## src/rtl/key_debounce_multi.sv

```systemverilog
// N-channel key debouncer: shared 1 ms timebase, per-key 2-FF synchroniser and
// debounce FSM producing a level plus press/release/long/repeat pulses.
module key_debounce_multi #(
   parameter int unsigned N_KEYS      = 4,
   parameter int unsigned CLK_FREQ_HZ = 50_000_000,
   parameter int unsigned DEBOUNCE_MS = 10,
   parameter int unsigned LONG_MS     = 1000,
   parameter int unsigned REPEAT_MS   = 200,
   parameter bit          ACTIVE_LOW  = 1'b1
) (
   input  logic              clk,
   input  logic              rstn,
   input  logic [N_KEYS-1:0] pin_in,
   output logic [N_KEYS-1:0] key_state,
   output logic [N_KEYS-1:0] press_pulse,
   output logic [N_KEYS-1:0] release_pulse,
   output logic [N_KEYS-1:0] long_pulse,
   output logic [N_KEYS-1:0] repeat_pulse
);

   localparam int unsigned TickDiv = CLK_FREQ_HZ / 1000;
   localparam int unsigned PreW    = (TickDiv > 1) ? $clog2(TickDiv) : 1;
   localparam int unsigned MaxDl   = (DEBOUNCE_MS > LONG_MS) ? DEBOUNCE_MS : LONG_MS;
   localparam int unsigned MaxMs   = (MaxDl > REPEAT_MS) ? MaxDl : REPEAT_MS;
   localparam int unsigned CntW    = $clog2(MaxMs + 1);
   localparam bit          RepEn   = (REPEAT_MS > 0);

   localparam logic [PreW-1:0] PreLast  = PreW'(TickDiv - 1);
   // Each window completes on the tick that would take the count to M.
   localparam logic [CntW-1:0] DbLast   = CntW'(DEBOUNCE_MS - 1);
   localparam logic [CntW-1:0] HeldLast = CntW'(LONG_MS - DEBOUNCE_MS - 1);
   localparam logic [CntW-1:0] RepLast  = CntW'((REPEAT_MS > 0) ? (REPEAT_MS - 1) : 0);
   localparam logic [CntW-1:0] CntMax   = {CntW{1'b1}};

   typedef enum logic [2:0] {
      StIdle,
      StPressDb,
      StHeld,
      StLong,
      StRelDb
   } state_e;

   logic [PreW-1:0]   pre_q, pre_d;
   logic              tick;
   logic [N_KEYS-1:0] sync1_q, sync2_q;
   logic [N_KEYS-1:0] act;

   assign tick = (pre_q == PreLast);

   // Free-running millisecond prescaler, never restarted by key activity.
   always_comb begin
      pre_d = tick ? '0 : pre_q + 1'b1;
   end

   // Prescaler register.
   always_ff @(posedge clk or negedge rstn) begin
      if (!rstn) begin
         pre_q <= '0;
      end else begin
         pre_q <= pre_d;
      end
   end

   // Two-stage synchroniser, reset to the released pin level.
   always_ff @(posedge clk or negedge rstn) begin
      if (!rstn) begin
         sync1_q <= {N_KEYS{ACTIVE_LOW}};
         sync2_q <= {N_KEYS{ACTIVE_LOW}};
      end else begin
         sync1_q <= pin_in;
         sync2_q <= sync1_q;
      end
   end

   assign act = ACTIVE_LOW ? ~sync2_q : sync2_q;

   for (genvar gi = 0; gi < N_KEYS; gi++) begin : g_chan
      state_e            state_q, state_d;
      logic [CntW-1:0]   cnt_q, cnt_d, cnt_inc;
      logic              was_long_q, was_long_d;
      logic              key_q, key_d;
      logic              press_q, press_d;
      logic              rel_q, rel_d;
      logic              long_q, long_d;
      logic              rep_q, rep_d;

      // Next state and registered outputs; a change of act always beats a
      // window completing in the same cycle.
      always_comb begin
         cnt_inc    = (tick && (cnt_q != CntMax)) ? cnt_q + 1'b1 : cnt_q;
         state_d    = state_q;
         cnt_d      = cnt_inc;
         was_long_d = was_long_q;
         key_d      = key_q;
         press_d    = 1'b0;
         rel_d      = 1'b0;
         long_d     = 1'b0;
         rep_d      = 1'b0;
         case (state_q)
            StIdle: begin
               cnt_d = '0;
               if (act[gi]) begin
                  state_d = StPressDb;
               end
            end
            StPressDb: begin
               if (!act[gi]) begin
                  state_d = StIdle;
                  cnt_d   = '0;
               end else if (tick && (cnt_q == DbLast)) begin
                  state_d = StHeld;
                  cnt_d   = '0;
                  key_d   = 1'b1;
                  press_d = 1'b1;
               end
            end
            StHeld: begin
               if (!act[gi]) begin
                  state_d = StRelDb;
                  cnt_d   = '0;
               end else if (tick && (cnt_q == HeldLast)) begin
                  state_d    = StLong;
                  cnt_d      = '0;
                  was_long_d = 1'b1;
                  long_d     = 1'b1;
               end
            end
            StLong: begin
               if (!act[gi]) begin
                  state_d = StRelDb;
                  cnt_d   = '0;
               end else if (RepEn && tick && (cnt_q == RepLast)) begin
                  cnt_d = '0;
                  rep_d = 1'b1;
               end
            end
            StRelDb: begin
               if (act[gi]) begin
                  state_d = was_long_q ? StLong : StHeld;
                  cnt_d   = '0;
               end else if (tick && (cnt_q == DbLast)) begin
                  state_d    = StIdle;
                  cnt_d      = '0;
                  key_d      = 1'b0;
                  was_long_d = 1'b0;
                  rel_d      = 1'b1;
               end
            end
            default: begin
               state_d = StIdle;
               cnt_d   = '0;
            end
         endcase
      end

      // Per-channel state, counter and output registers.
      always_ff @(posedge clk or negedge rstn) begin
         if (!rstn) begin
            state_q    <= StIdle;
            cnt_q      <= '0;
            was_long_q <= 1'b0;
            key_q      <= 1'b0;
            press_q    <= 1'b0;
            rel_q      <= 1'b0;
            long_q     <= 1'b0;
            rep_q      <= 1'b0;
         end else begin
            state_q    <= state_d;
            cnt_q      <= cnt_d;
            was_long_q <= was_long_d;
            key_q      <= key_d;
            press_q    <= press_d;
            rel_q      <= rel_d;
            long_q     <= long_d;
            rep_q      <= rep_d;
         end
      end

      assign key_state[gi]     = key_q;
      assign press_pulse[gi]   = press_q;
      assign release_pulse[gi] = rel_q;
      assign long_pulse[gi]    = long_q;
      assign repeat_pulse[gi]  = rep_q;
   end

endmodule

```

## config.mk

```make
export PLATFORM = asap7
export DESIGN_NAME = key_debounce_multi
export DESIGN_NICKNAME = d
export VERILOG_FILES = /design/src/rtl/key_debounce_multi.sv
export SDC_FILE = /design/constraint.sdc
export NUM_CORES = 1
export LEC_CHECK = 0
export CORE_MARGIN = 2.5
export CORE_UTILIZATION = 63
export CORNER = BC
export DETAILED_ROUTE_END_ITERATION = 10
export DONT_BUFFER_PORTS = 1
export PLACE_DENSITY_LB_ADDON = 0.25
export SLEW_MARGIN = 20
export SYNTH_ARGS = -nofsm -noshare
export SYNTH_HDL_FRONTEND = slang
export SYNTH_SLANG_ARGS = --single-unit
```

## constraint.sdc

```tcl
# times in ps, capacitances in fF
create_clock -name clk -period 330 [get_ports clk]
set_input_delay 33 -clock clk [delete_from_list [all_inputs] [get_ports clk]]
set_output_delay 33 -clock clk [all_outputs]
set_load 0.5 [all_outputs]
```

==> results of run 1 <==
-- metrics by stage --
stage               utilization  cells  hold WS, ps
floorplan                     -    662         7.21
global placement          0.675    705         23.1
detailed placement        0.675    705         23.1
CTS                       0.701    735        0.573
global route              0.702    737        0.304
finish                    0.702    737         2.36
-- Yosys cell counts --
cell / count
BUFx3: 2
OR2x2: 14
DFFASRHQNx1: 100
AOI211x1: 1
OR3x2: 1
OA21x2: 11
OR4x1: 24
BUFx6f: 2
AO32x1: 2
AND5x1: 7
AO21x1: 13
OR3x1: 40
INVx1: 74
AO211x2: 1
AND3x1: 38
XNOR2x2: 7
NOR2x1: 31
OAI22x1: 4
AOI22x1: 1
NAND2x1: 35
NOR3x1: 6
AND2x2: 27
AND4x1: 17
AOI21x1: 1
AO31x2: 1
OR5x1: 13
XOR2x2: 15
NAND3x1: 4
OR4x2: 1
OA31x2: 1
TIEHIx1: 1
BUFx2: 41
OAI21x1: 20
OA211x2: 6
OR2x6: 1
-- final timing paths --
path / from / end / depth (start not counted)
min: pin_in[1] / sync1_q[1] / 3
min reg2reg: sync1_q[2] / sync2_q[2] / 1
max reg2reg: pre_q[1] / g_chan[1].cnt_q[8] / 7
max in group asynchronous: rstn / sync1_q[1] / 3
max: pre_q[1] / g_chan[1].cnt_q[8] / 7
min in group asynchronous: rstn / g_chan[2].rel_q / 3
-- power by group through the flow --
| stage | sequential, mW | combinational (mW) | clock (mW) |
|---|---|---|---|
| floorplan | 0.290 | 0.103 | 0 |
| global placement | 0.302 | 0.0889 | 0 |
| detailed placement | 0.302 | 0.0906 | 0 |
| CTS | 0.294 | 0.103 | 0.262 |
| global route | 0.295 | 0.110 | 0.274 |
| finish | 0.294 | 0.104 | 0.259 |
-- layer usage --
| layer | vias to the layer above | global-route usage | share of wire |
|---|---|---|---|
| M1 | 1960 | - | - |
| M2 | 2814 | 0.130 | 0.37 |
| M3 | 224 | 0.123 | 0.53 |
| M4 | 23 | 0.0199 | 0.082 |
| M5 | 0 | 0.0117 | 0.015 |
| M6 | 0 | 0 | 0 |
| M7 | - | 0 | 0 |
-- worst max-delay path, cell delays in order (launching register included) --
cell and delay [ps]:
DFFASRHQNx1 55, OR4x2 43, OR5x1 37, BUFx3 22
OR2x6 25, OR5x1 33, AO21x1 32, OA211x2 39
-- flip-flops by register name (all words and copies together) (netlist names) --
name / count
g_chan.cnt_q: 40
g_chan.key_q: 4
g_chan.long_q: 4
g_chan.press_q: 4
g_chan.rel_q: 4
g_chan.rep_q: 4
g_chan.state_q: 12
g_chan.was_long_q: 4
pre_q: 16
sync1_q: 4
sync2_q: 4
-- cell families (layout without fill, tap and decap cells) --
logic type             Yosys count  count (layout)  synth area share
other                            1             100          0.000546
buffers and inverters          119             112            0.0835
XOR/XNOR                        22              22            0.0440
AO/OA/AOI/OAI                   62              62            0.0903
AND/OR/NAND/NOR                259             259             0.308
flip-flops                     100             100             0.473
-- cell usage in the layout (no fill, tap or decap), drive strengths merged, types with 15 or more instances in the layout --
cell type  count
XOR2          15
NOR2          31
AND2          27
OR2           15
TIEHI        100
AND3          38
OR4           25
OAI21         20
AND4          17
BUF           33
OR3           41
INV           77
DFFASRHQN    100
NAND2         35
-- final cells by class --
type                       count  area (um^2)  share of cell area
sequential                   100         37.9               0.434
multi-input combinational    343         35.5               0.406
tie                          100         4.37              0.0501
inverter                      74         3.24              0.0371
tap                           82         2.39              0.0274
timing repair buffer          22         1.79              0.0206
clock buffer                  11         1.17              0.0134
clock inverter                 5        0.933              0.0107
==> qor.csv, run 1 <==
stage;metric;value;unit
outcome;run status;complete, no violations;
global_route;total track usage;0.0588;
die;Initial Util;0.644;
power;sequential share of power;0.448;
clock_tree;Worst-Skew Late Latency;51;ps
setup_path;Req. time, crit path;379;ps
sta;Final Setup Violations;0;
setup_path;critical path class;reg2reg;
clock_tree;CTS Buf Count;9;
power;Leakage;38.7;nW
clock_tree;CTS max path bufs;2;
power;Int Pwr;0.412;mW
route;routed wire length per instance;1.71;um
logic_synthesis;Syn Area/Cell;0.142;um^2
hold_path;Worst Hold Class;in2reg;
route;number of remaining DRC errors;0;
power;combinational share of power;0.159;
clock_tree;number of clock sinks;100;
route;DR WL M4;103;um
power;Clock Power Share;0.394;
placed_design;detailed placement HPWL;927;um
logic_synthesis;Synth top area share;0.473;
sta;crit path time final;295;ps
logic_synthesis;FF+latch count, synth;100;
sta;RSZ-0062 raised after global routing;no;
layout;fraction of layout cells with a size suffix above 1;0.189;
die;Die Wd;16.3;um
placed_design;gpl congestion;0.534;
sta;max_slew headroom;0.497;
route;Final Routed Wirelength;1260;um
clock_tree;hold_buf cts;14;
route;Pre-antenna DRT Iters;3;
route;Vias;5021;
power;Power Density;7530;nW/um^2
global_route;gr ovfl total;0;
sta;Slew @ Worst Pin;161;ps
sta;Setup Skew;4.55;ps
placed_design;placed cell areas;83.9;um^2
global_route;vias in the first global route;4678;
setup_path;crit path DAT;344;ps
clock_tree;Setup Buffers After CTS;0;
logic_synthesis;gate count of the mapped netlist;563;
sta;final hold vios;0;
logic_synthesis;Synth area leader;DFFASRHQNx1;
sta;total negative slack;0;ps
logic_synthesis;Synth area leaders;DFFASRHQNx1 (47%), OR3x1 (4.4%), AND3x1 (4.1%), INVx1 (4.0%), NAND2x1 (3.8%);
power;total power draw;0.657;mW
sta;Final Cycle Share;0.895;
setup_path;CP Max Fanout;10;
clock_tree;CTS clock-pin slew for the worst setup and hold paths;23;ps
power;P_sw;0.245;mW
route;DRT M2 WL;470;um
logic_synthesis;post-synth cell types;35;
global_route;pin count of the biggest net entering global routing;101;
setup_path;r2r setup slk;35;ps
logic_synthesis;sequential area share after synthesis;0.473;
layout;post-route cell area;87.3;um^2
clock_tree;Root Driver;BUFx4;
placed_design;port bufs;0;
setup_path;CP Launch Type;flip-flop;
sta;final worst slack;34.6;ps
die;die area;265;um^2
route;vias per inst;6.81;
logic_synthesis;Mapped Area;80.1;um^2
power;worst vdd ir;0.00509;V
die;core area;124;um^2
die;FP Rows;41;
global_route;first-pass GRT wire length;2120;um
clock_tree;H-tree depth;3;
layout;Fillers;630;
logic_synthesis;Yosys warning total;1;
power;switching share of total power;0.373;
placed_design;Post-Place Worst Slack;40.8;ps
sta;Slew Limit Fails;0;
die;Top Ports;26;
clock_tree;CTS tree;built;
layout;area delta synth->final;8.94;%
route;wire length on M3;665;um
setup_path;Crit. End Element;flip-flop;
die;DIE HEIGHT;16.3;um
route;DRT iter0 DRCs;144;
layout;Inserted Diodes;0;
job;Max Cap Viol;0;
sta;Fmax;3390;MHz
route;Post-DRT Antenna Nets;0;
layout;Final #Nets;656;
(Power assumes the default switching activity.)
==> run 2: changes to the inputs <==
--- a/config.mk
+++ b/config.mk
@@ -6,7 +6,7 @@
 export NUM_CORES = 1
 export LEC_CHECK = 0
 export CORE_MARGIN = 2.5
-export CORE_UTILIZATION = 63
+export CORE_UTILIZATION = 25
 export CORNER = BC
 export DETAILED_ROUTE_END_ITERATION = 10
 export DONT_BUFFER_PORTS = 1
==> constraint.sdc (replaced) <==
# times in ps, capacitances in fF
create_clock -name clk -period 310 [get_ports clk]
set_input_delay 62 -clock clk [delete_from_list [all_inputs] [get_ports clk]]
set_output_delay 62 -clock clk [all_outputs]
set_load 0.5 [all_outputs]
==> run 2 against run 1 <==
Global-route usage is 2.4 points lower; combinational power grew 6%; critical path depth unchanged; sequential share of layout area is 0.12 points lower; final area rose by 0.27%; clock-buffer cell count stayed put; register-to-register slack worse by 17 ps; non-clock buffer count fell by 10; flip-flop and latch count unchanged; die area grew 98%; fmax increased by 0.97%; critical path type unchanged.
==> qor.csv, run 2 (same netlist as run 1, synthesis figures left out) <==
stage;metric;value;unit;change
sta;crit path time final;293;ps;-2.83 ps
global_route;total track usage;0.0349;;-0.0240
clock_tree;H-tree depth;3;;unchanged
placed_design;port bufs;0;;unchanged
global_route;pin count of the biggest net entering global routing;54;;-47%
setup_path;Req. time, crit path;356;ps;-22 ps
setup_path;CP Launch Type;flip-flop;;
layout;max FFs per register;40;;unchanged
route;vias per inst;6.50;;-4.6%
layout;fin util;0.280;;-0.422
layout;Biggest register;g_chan.cnt_q;;
die;Die Wd;22.9;um;+41%
setup_path;CP Max Fanout;10;;unchanged
route;Vias;5035;;+0.28%
layout;post-route cell area;87.5;um^2;+0.27%
placed_design;detailed placement HPWL;995;um;+7.3%
die;Initial Util;0.256;;-0.388
clock_tree;number of clock sinks;100;;unchanged
power;Int Pwr;0.447;mW;+8.6%
layout;area delta synth->final;9.23;%;
clock_tree;Root Driver;BUFx4;;
hold_path;Worst Hold Class;in2reg;;
sta;Final Cycle Share;0.944;;+0.0486
global_route;vias in the first global route;4659;;-0.41%
global_route;first-pass GRT wire length;2400;um;+13%
route;Final Routed Wirelength;1500;um;+19%
power;switching share of total power;0.378;;+0.00452
setup_path;crit path DAT;339;ps;-5 ps
sta;Fmax;3420;MHz;+0.97%
setup_path;critical path class;reg2reg;;
die;core area;313;um^2;+150%
die;Top Ports;26;;unchanged
power;Power Density;8210;nW/um^2;+9.1%
die;die area;524;um^2;+98%
route;number of remaining DRC errors;0;;unchanged
sta;max_slew headroom;0.433;;-0.0635
clock_tree;CTS max path bufs;2;;unchanged
route;DRT iter0 DRCs;137;;-4.9%
power;worst vdd ir;0.00259;V;-49%
layout;Fillers;1438;;+130%
power;total power draw;0.718;mW;+9.4%
sta;final hold slack;6.16;ps;+3.80 ps
route;Post-DRT Antenna Nets;0;;unchanged
layout;commonest non-fill, non-tap cells in the layout;DFFASRHQNx1 (100), TIEHIx1 (100), INVx1 (74), OR3x1 (39), AND3x1 (38);;
sta;Final Setup Violations;0;;unchanged
setup_path;Reg2Reg Depth;7;;unchanged
clock_tree;Worst-Skew Late Latency;52;ps;about the same
die;DIE HEIGHT;22.9;um;+41%
sta;final worst slack;17.4;ps;-17.2 ps
placed_design;Post-Place Worst Slack;15.3;ps;-25.5 ps
layout;Largest regs;g_chan.cnt_q: 40 flops, pre_q: 16 flops, g_chan.state_q: 12 flops;;
power;P_sw;0.272;mW;+11%
power;Leakage;38.1;nW;-1.5%
sta;RSZ-0062 raised after global routing;no;;
sta;Slew Limit Fails;0;;unchanged
hold_path;Hold Crit Depth;1;;-2
outcome;run status;complete, no violations;;
global_route;gr ovfl total;0;;unchanged
die;FP Rows;65;;+59%
clock_tree;CTS tree;built;;
layout;Final #Nets;646;;-1.5%
setup_path;Crit. End Element;flip-flop;;
layout;fin cells;775;;+5.2%
power;combinational share of power;0.153;;-0.006
power;Clock Power Share;0.412;;+0.018
layout;fraction of layout cells with a size suffix above 1;0.178;;-0.0110
layout;Inserted Diodes;0;;unchanged
job;Max Cap Viol;0;;unchanged
sta;Slew @ Worst Pin;181;ps;+20.3 ps
power;sequential share of power;0.435;;-0.013
sta;Setup Skew;4.45;ps;-0.103 ps
placed_design;gpl congestion;0.518;;-3.0%
clock_tree;CTS clock-pin slew for the worst setup and hold paths;25;ps;+2 ps
sta;total negative slack;0;ps;unchanged
sta;final hold vios;0;;unchanged
placed_design;Placed Instances;751;;+6.5%
route;routed wire length per instance;1.94;um;+14%
clock_tree;CTS Buf Count;9;;unchanged
route;Pre-antenna DRT Iters;3;;unchanged
placed_design;placed cell areas;85.1;um^2;+1.5%
==> run 2: power by group through the flow <==
| stage | clock, mW | sequential, mW | combinational (mW) |
|---|---|---|---|
| after detailed placement | 0 | 0.322 | 0.0974 |
| final | 0.296 | 0.313 | 0.110 |
| after global placement | 0 | 0.323 | 0.0978 |
| after global routing | 0.319 | 0.314 | 0.117 |
| after CTS | 0.305 | 0.313 | 0.110 |
| after floorplan | 0 | 0.308 | 0.110 |
==> run 2: layer usage <==
layer,wire [um],vias to the layer above,global-route usage
M7,0,-,0
M6,0,0,0
M5,24,0,0.00911
M4,64,29,0.0105
M3,736,116,0.0681
M2,675,2950,0.0814
M1,-,1940,-
==> run 2: area by class of cell <==
| cell class | count | area, um^2 | area share |
|---|---|---|---|
| sequential | 100 | 37.9 | 0.433 |
| multi-input combinational | 343 | 35.5 | 0.405 |
| tie | 100 | 4.37 | 0.0500 |
| tap | 130 | 3.79 | 0.0433 |
| inverter | 74 | 3.24 | 0.0370 |
| clock buffer | 11 | 1.27 | 0.0145 |
| timing repair buffer | 12 | 0.933 | 0.0107 |
| clock inverter | 5 | 0.510 | 0.00583 |
==> run 2: path summary, 6_finish.rpt <==
check / from / to / slack, ps
hold / removal: pin_in[1] / sync1_q[1] / 6
setup reg to reg: pre_q[2] / g_chan[0].cnt_q[7] / 17
min in group asynchronous: rstn / sync2_q[2] / 9
max in group asynchronous: rstn / g_chan[1].cnt_q[4] / 231
hold reg to reg: sync1_q[0] / sync2_q[0] / 30
setup / recovery: pre_q[2] / g_chan[0].cnt_q[7] / 17
==> run 2: worst max-delay path: stages (launching register included) <==
cell and delay [ps]:
DFFASRHQNx1 52, OR4x2 42, OR5x1 38, BUFx3 22
OR3x2 33, OA211x2 29, OR3x2 35, OA211x2 34
==> run 2: timing repair <==
action,4_1_cts,5_1_grt
hold buffers,8,0
endpoints found under the hold margin,57,0
setup endpoints to repair,0,1
setup buffers,0,0
gates resized for setup,0,1
==> run 3: changes to the inputs <==
--- a/config.mk
+++ b/config.mk
@@ -5,6 +5,7 @@
 export SDC_FILE = /design/constraint.sdc
 export NUM_CORES = 1
 export LEC_CHECK = 0
+export CORE_ASPECT_RATIO = 1.5
 export CORE_MARGIN = 2.5
 export CORE_UTILIZATION = 25
 export CORNER = BC
==> constraint.sdc (replaced) <==
# times in ps, capacitances in fF
create_clock -name clk -period 310 [get_ports clk]
set_input_delay 31 -clock clk [delete_from_list [all_inputs] [get_ports clk]]
set_output_delay 31 -clock clk [all_outputs]
set_load 0.5 [all_outputs]
==> run 3 against run 2 <==
Global-route usage about the same; non-clock buffer count grew 6; first-iteration DRC count shrank 40%; flip-flop and latch count unchanged; sequential power is essentially flat; largest cell class unchanged; worst hold slack improved by 1.8 ps; sequential share of layout area shrank 0.95 points; core utilization grew 0.53 points; clock power up 17%; clock-buffer cell count stayed put; critical path depth unchanged; fmax shrank 1.3%.
==> qor.csv, run 3 (same netlist as run 1, synthesis figures left out) <==
stage;metric;value;unit;change
route;vias per inst;6.18;;-4.9%
clock_tree;CTS max path bufs;2;;unchanged
die;Initial Util;0.255;;-0.000833
setup_path;Crit. End Element;flip-flop;;
global_route;first-pass GRT wire length;2380;um;-0.92%
sta;final worst slack;13.5;ps;-3.96 ps
clock_tree;CTS tree;built;;
outcome;run status;complete, no violations;;
global_route;pin count of the biggest net entering global routing;101;;+87%
setup_path;Reg2Reg Depth;7;;unchanged
sta;total negative slack;0;ps;unchanged
route;Vias;5010;;-0.50%
global_route;vias in the first global route;4747;;+1.9%
clock_tree;Root Driver;BUFx8;;
layout;commonest non-fill, non-tap cells in the layout;DFFASRHQNx1 (100), TIEHIx1 (100), INVx1 (74), OR3x1 (40), AND3x1 (38);;
sta;Setup Skew;3.02;ps;-1.43 ps
setup_path;slowest stage delay, CP;53;ps;about the same
clock_tree;Worst-Skew Late Latency;44;ps;-8 ps
layout;max FFs per register;40;;unchanged
layout;post-route cell area;89.4;um^2;+2.2%
setup_path;critical path class;reg2reg;;
clock_tree;number of clock sinks;100;;unchanged
die;DIE HEIGHT;26.9;um;+18%
job;Max Cap Viol;0;;unchanged
route;Final Routed Wirelength;1470;um;-1.9%
setup_path;CP Max Fanout;16;;+6
sta;Final Setup Violations;0;;unchanged
power;Power Density;8670;nW/um^2;+5.6%
layout;fin util;0.285;;+0.00532
placed_design;placed cell areas;86.0;um^2;+1.0%
setup_path;CP top delay family;simple AND/OR/NAND/NOR gates;;
setup_path;Req. time, crit path;349;ps;-7 ps
die;Top Ports;26;;unchanged
die;Die Wd;19.6;um;-14%
clock_tree;CTS Buf Count;9;;unchanged
setup_path;WP buf/inv;1;;unchanged
sta;max_slew headroom;0.587;;+0.154
clock_tree;CTS clock-pin slew for the worst setup and hold paths;15;ps;-10 ps
layout;Final #Nets;652;;+0.93%
power;worst vdd ir;0.00301;V;+16%
layout;fraction of layout cells with a size suffix above 1;0.184;;+0.00604
setup_path;Top cell by count, worst path;OR5x1;;
setup_path;CP Launch Type;flip-flop;;
clock_tree;H-tree depth;3;;unchanged
sta;crit path time final;297;ps;+3.96 ps
clock_tree;hold_buf cts;14;;+6
placed_design;Post-Place Worst Slack;17.7;ps;+2.37 ps
sta;Final Cycle Share;0.957;;+0.0128
setup_path;Critical Path, Cell by Cell;OR4x2, OR5x1, BUFx3, OR2x6, OR5x1, AO21x1, OA211x2;;
setup_path;critical path depth;7;;unchanged
layout;Biggest register;g_chan.cnt_q;;
die;die area;528;um^2;+0.70%
sta;final hold slack;7.93;ps;+1.77 ps
setup_path;CP max stage cell;DFFASRHQNx1;;
global_route;gr ovfl total;0;;unchanged
power;Leakage;38.9;nW;+2.2%
hold_path;Worst Hold Class;in2async;;
route;Pre-antenna DRT Iters;3;;unchanged
route;Post-DRT Antenna Nets;0;;unchanged
placed_design;port bufs;0;;unchanged
placed_design;gpl congestion;0.529;;+2.3%
sta;RSZ-0062 raised after global routing;no;;
route;number of remaining DRC errors;0;;unchanged
sta;Slew Limit Fails;0;;unchanged
layout;area delta synth->final;11.7;%;
setup_path;crit path DAT;336;ps;-3 ps
sta;Slew @ Worst Pin;132;ps;-49.3 ps
layout;Largest regs;g_chan.cnt_q: 40 flops, pre_q: 16 flops, g_chan.state_q: 12 flops;;
global_route;total track usage;0.0345;;-0.000343
route;DRT iter0 DRCs;82;;-40%
sta;Fmax;3370;MHz;-1.3%
layout;Inserted Diodes;0;;unchanged
sta;final hold vios;0;;unchanged
placed_design;detailed placement HPWL;1050;um;+5.8%
clock_tree;Setup Buffers After CTS;0;;unchanged
die;core area;314;um^2;+0.33%
route;routed wire length per instance;1.82;um;-6.3%
die;FP Rows;80;;+23%
-- run 3: cell types whose count changed in the layout (fill, tap and decap cells not counted) --
cell	previous run	this run
BUFx2	8	13
INVx3	0	3
BUFx8	2	12
OR3x2	2	1
OR3x1	39	40
INVx4	0	1
INVx5	5	1
BUFx4	9	0
-- run 3: final timing paths --
path	start	to	slack, ps
hold / removal	rstn	g_chan[1].state_q[0]	8
setup / recovery	pre_q[1]	g_chan[1].cnt_q[8]	13
setup reg to reg	pre_q[1]	g_chan[1].cnt_q[8]	13
max in group asynchronous	rstn	sync1_q[2]	230
hold reg to reg	sync1_q[2]	sync2_q[2]	29
min in group clk	pin_in[0]	sync1_q[0]	8
-- run 3: routing by layer --
metal	share of wire	track usage	wire, um
M2	0.37	0.0662	542
M3	0.56	0.0761	821
M6	0	0	0
M4	0.050	0.0138	74
M7	0	0	0
M5	0.023	0.0108	34
-- run 3: final cells by class --
type | count | area, um^2
clock buffers | 11 | 1.92
clock inverters | 5 | 0.408
fillers | 1477 | 224
inverters | 74 | 3.24
multi-input cells | 343 | 35.5
flip-flops and latches | 100 | 37.9
well taps | 160 | 4.67
tie cells | 100 | 4.37
repair buffers | 18 | 1.47
-- run 3: stage by stage --
step | power, mW | cells
2_1_floorplan | 0.418 | 662
3_3_place_gp | 0.423 | 781
3_5_place_dp | 0.421 | 781
4_1_cts | 0.786 | 811
5_1_grt | 0.809 | 811
6_report | 0.775 | 811
-- run 3: where the power goes --
group,total [mW],switching (mW),internal (mW)
clock,0.347,0.178,0.170
sequential,0.315,0.0195,0.295
combinational,0.114,0.0691,0.0444
total,0.775,0.266,0.509
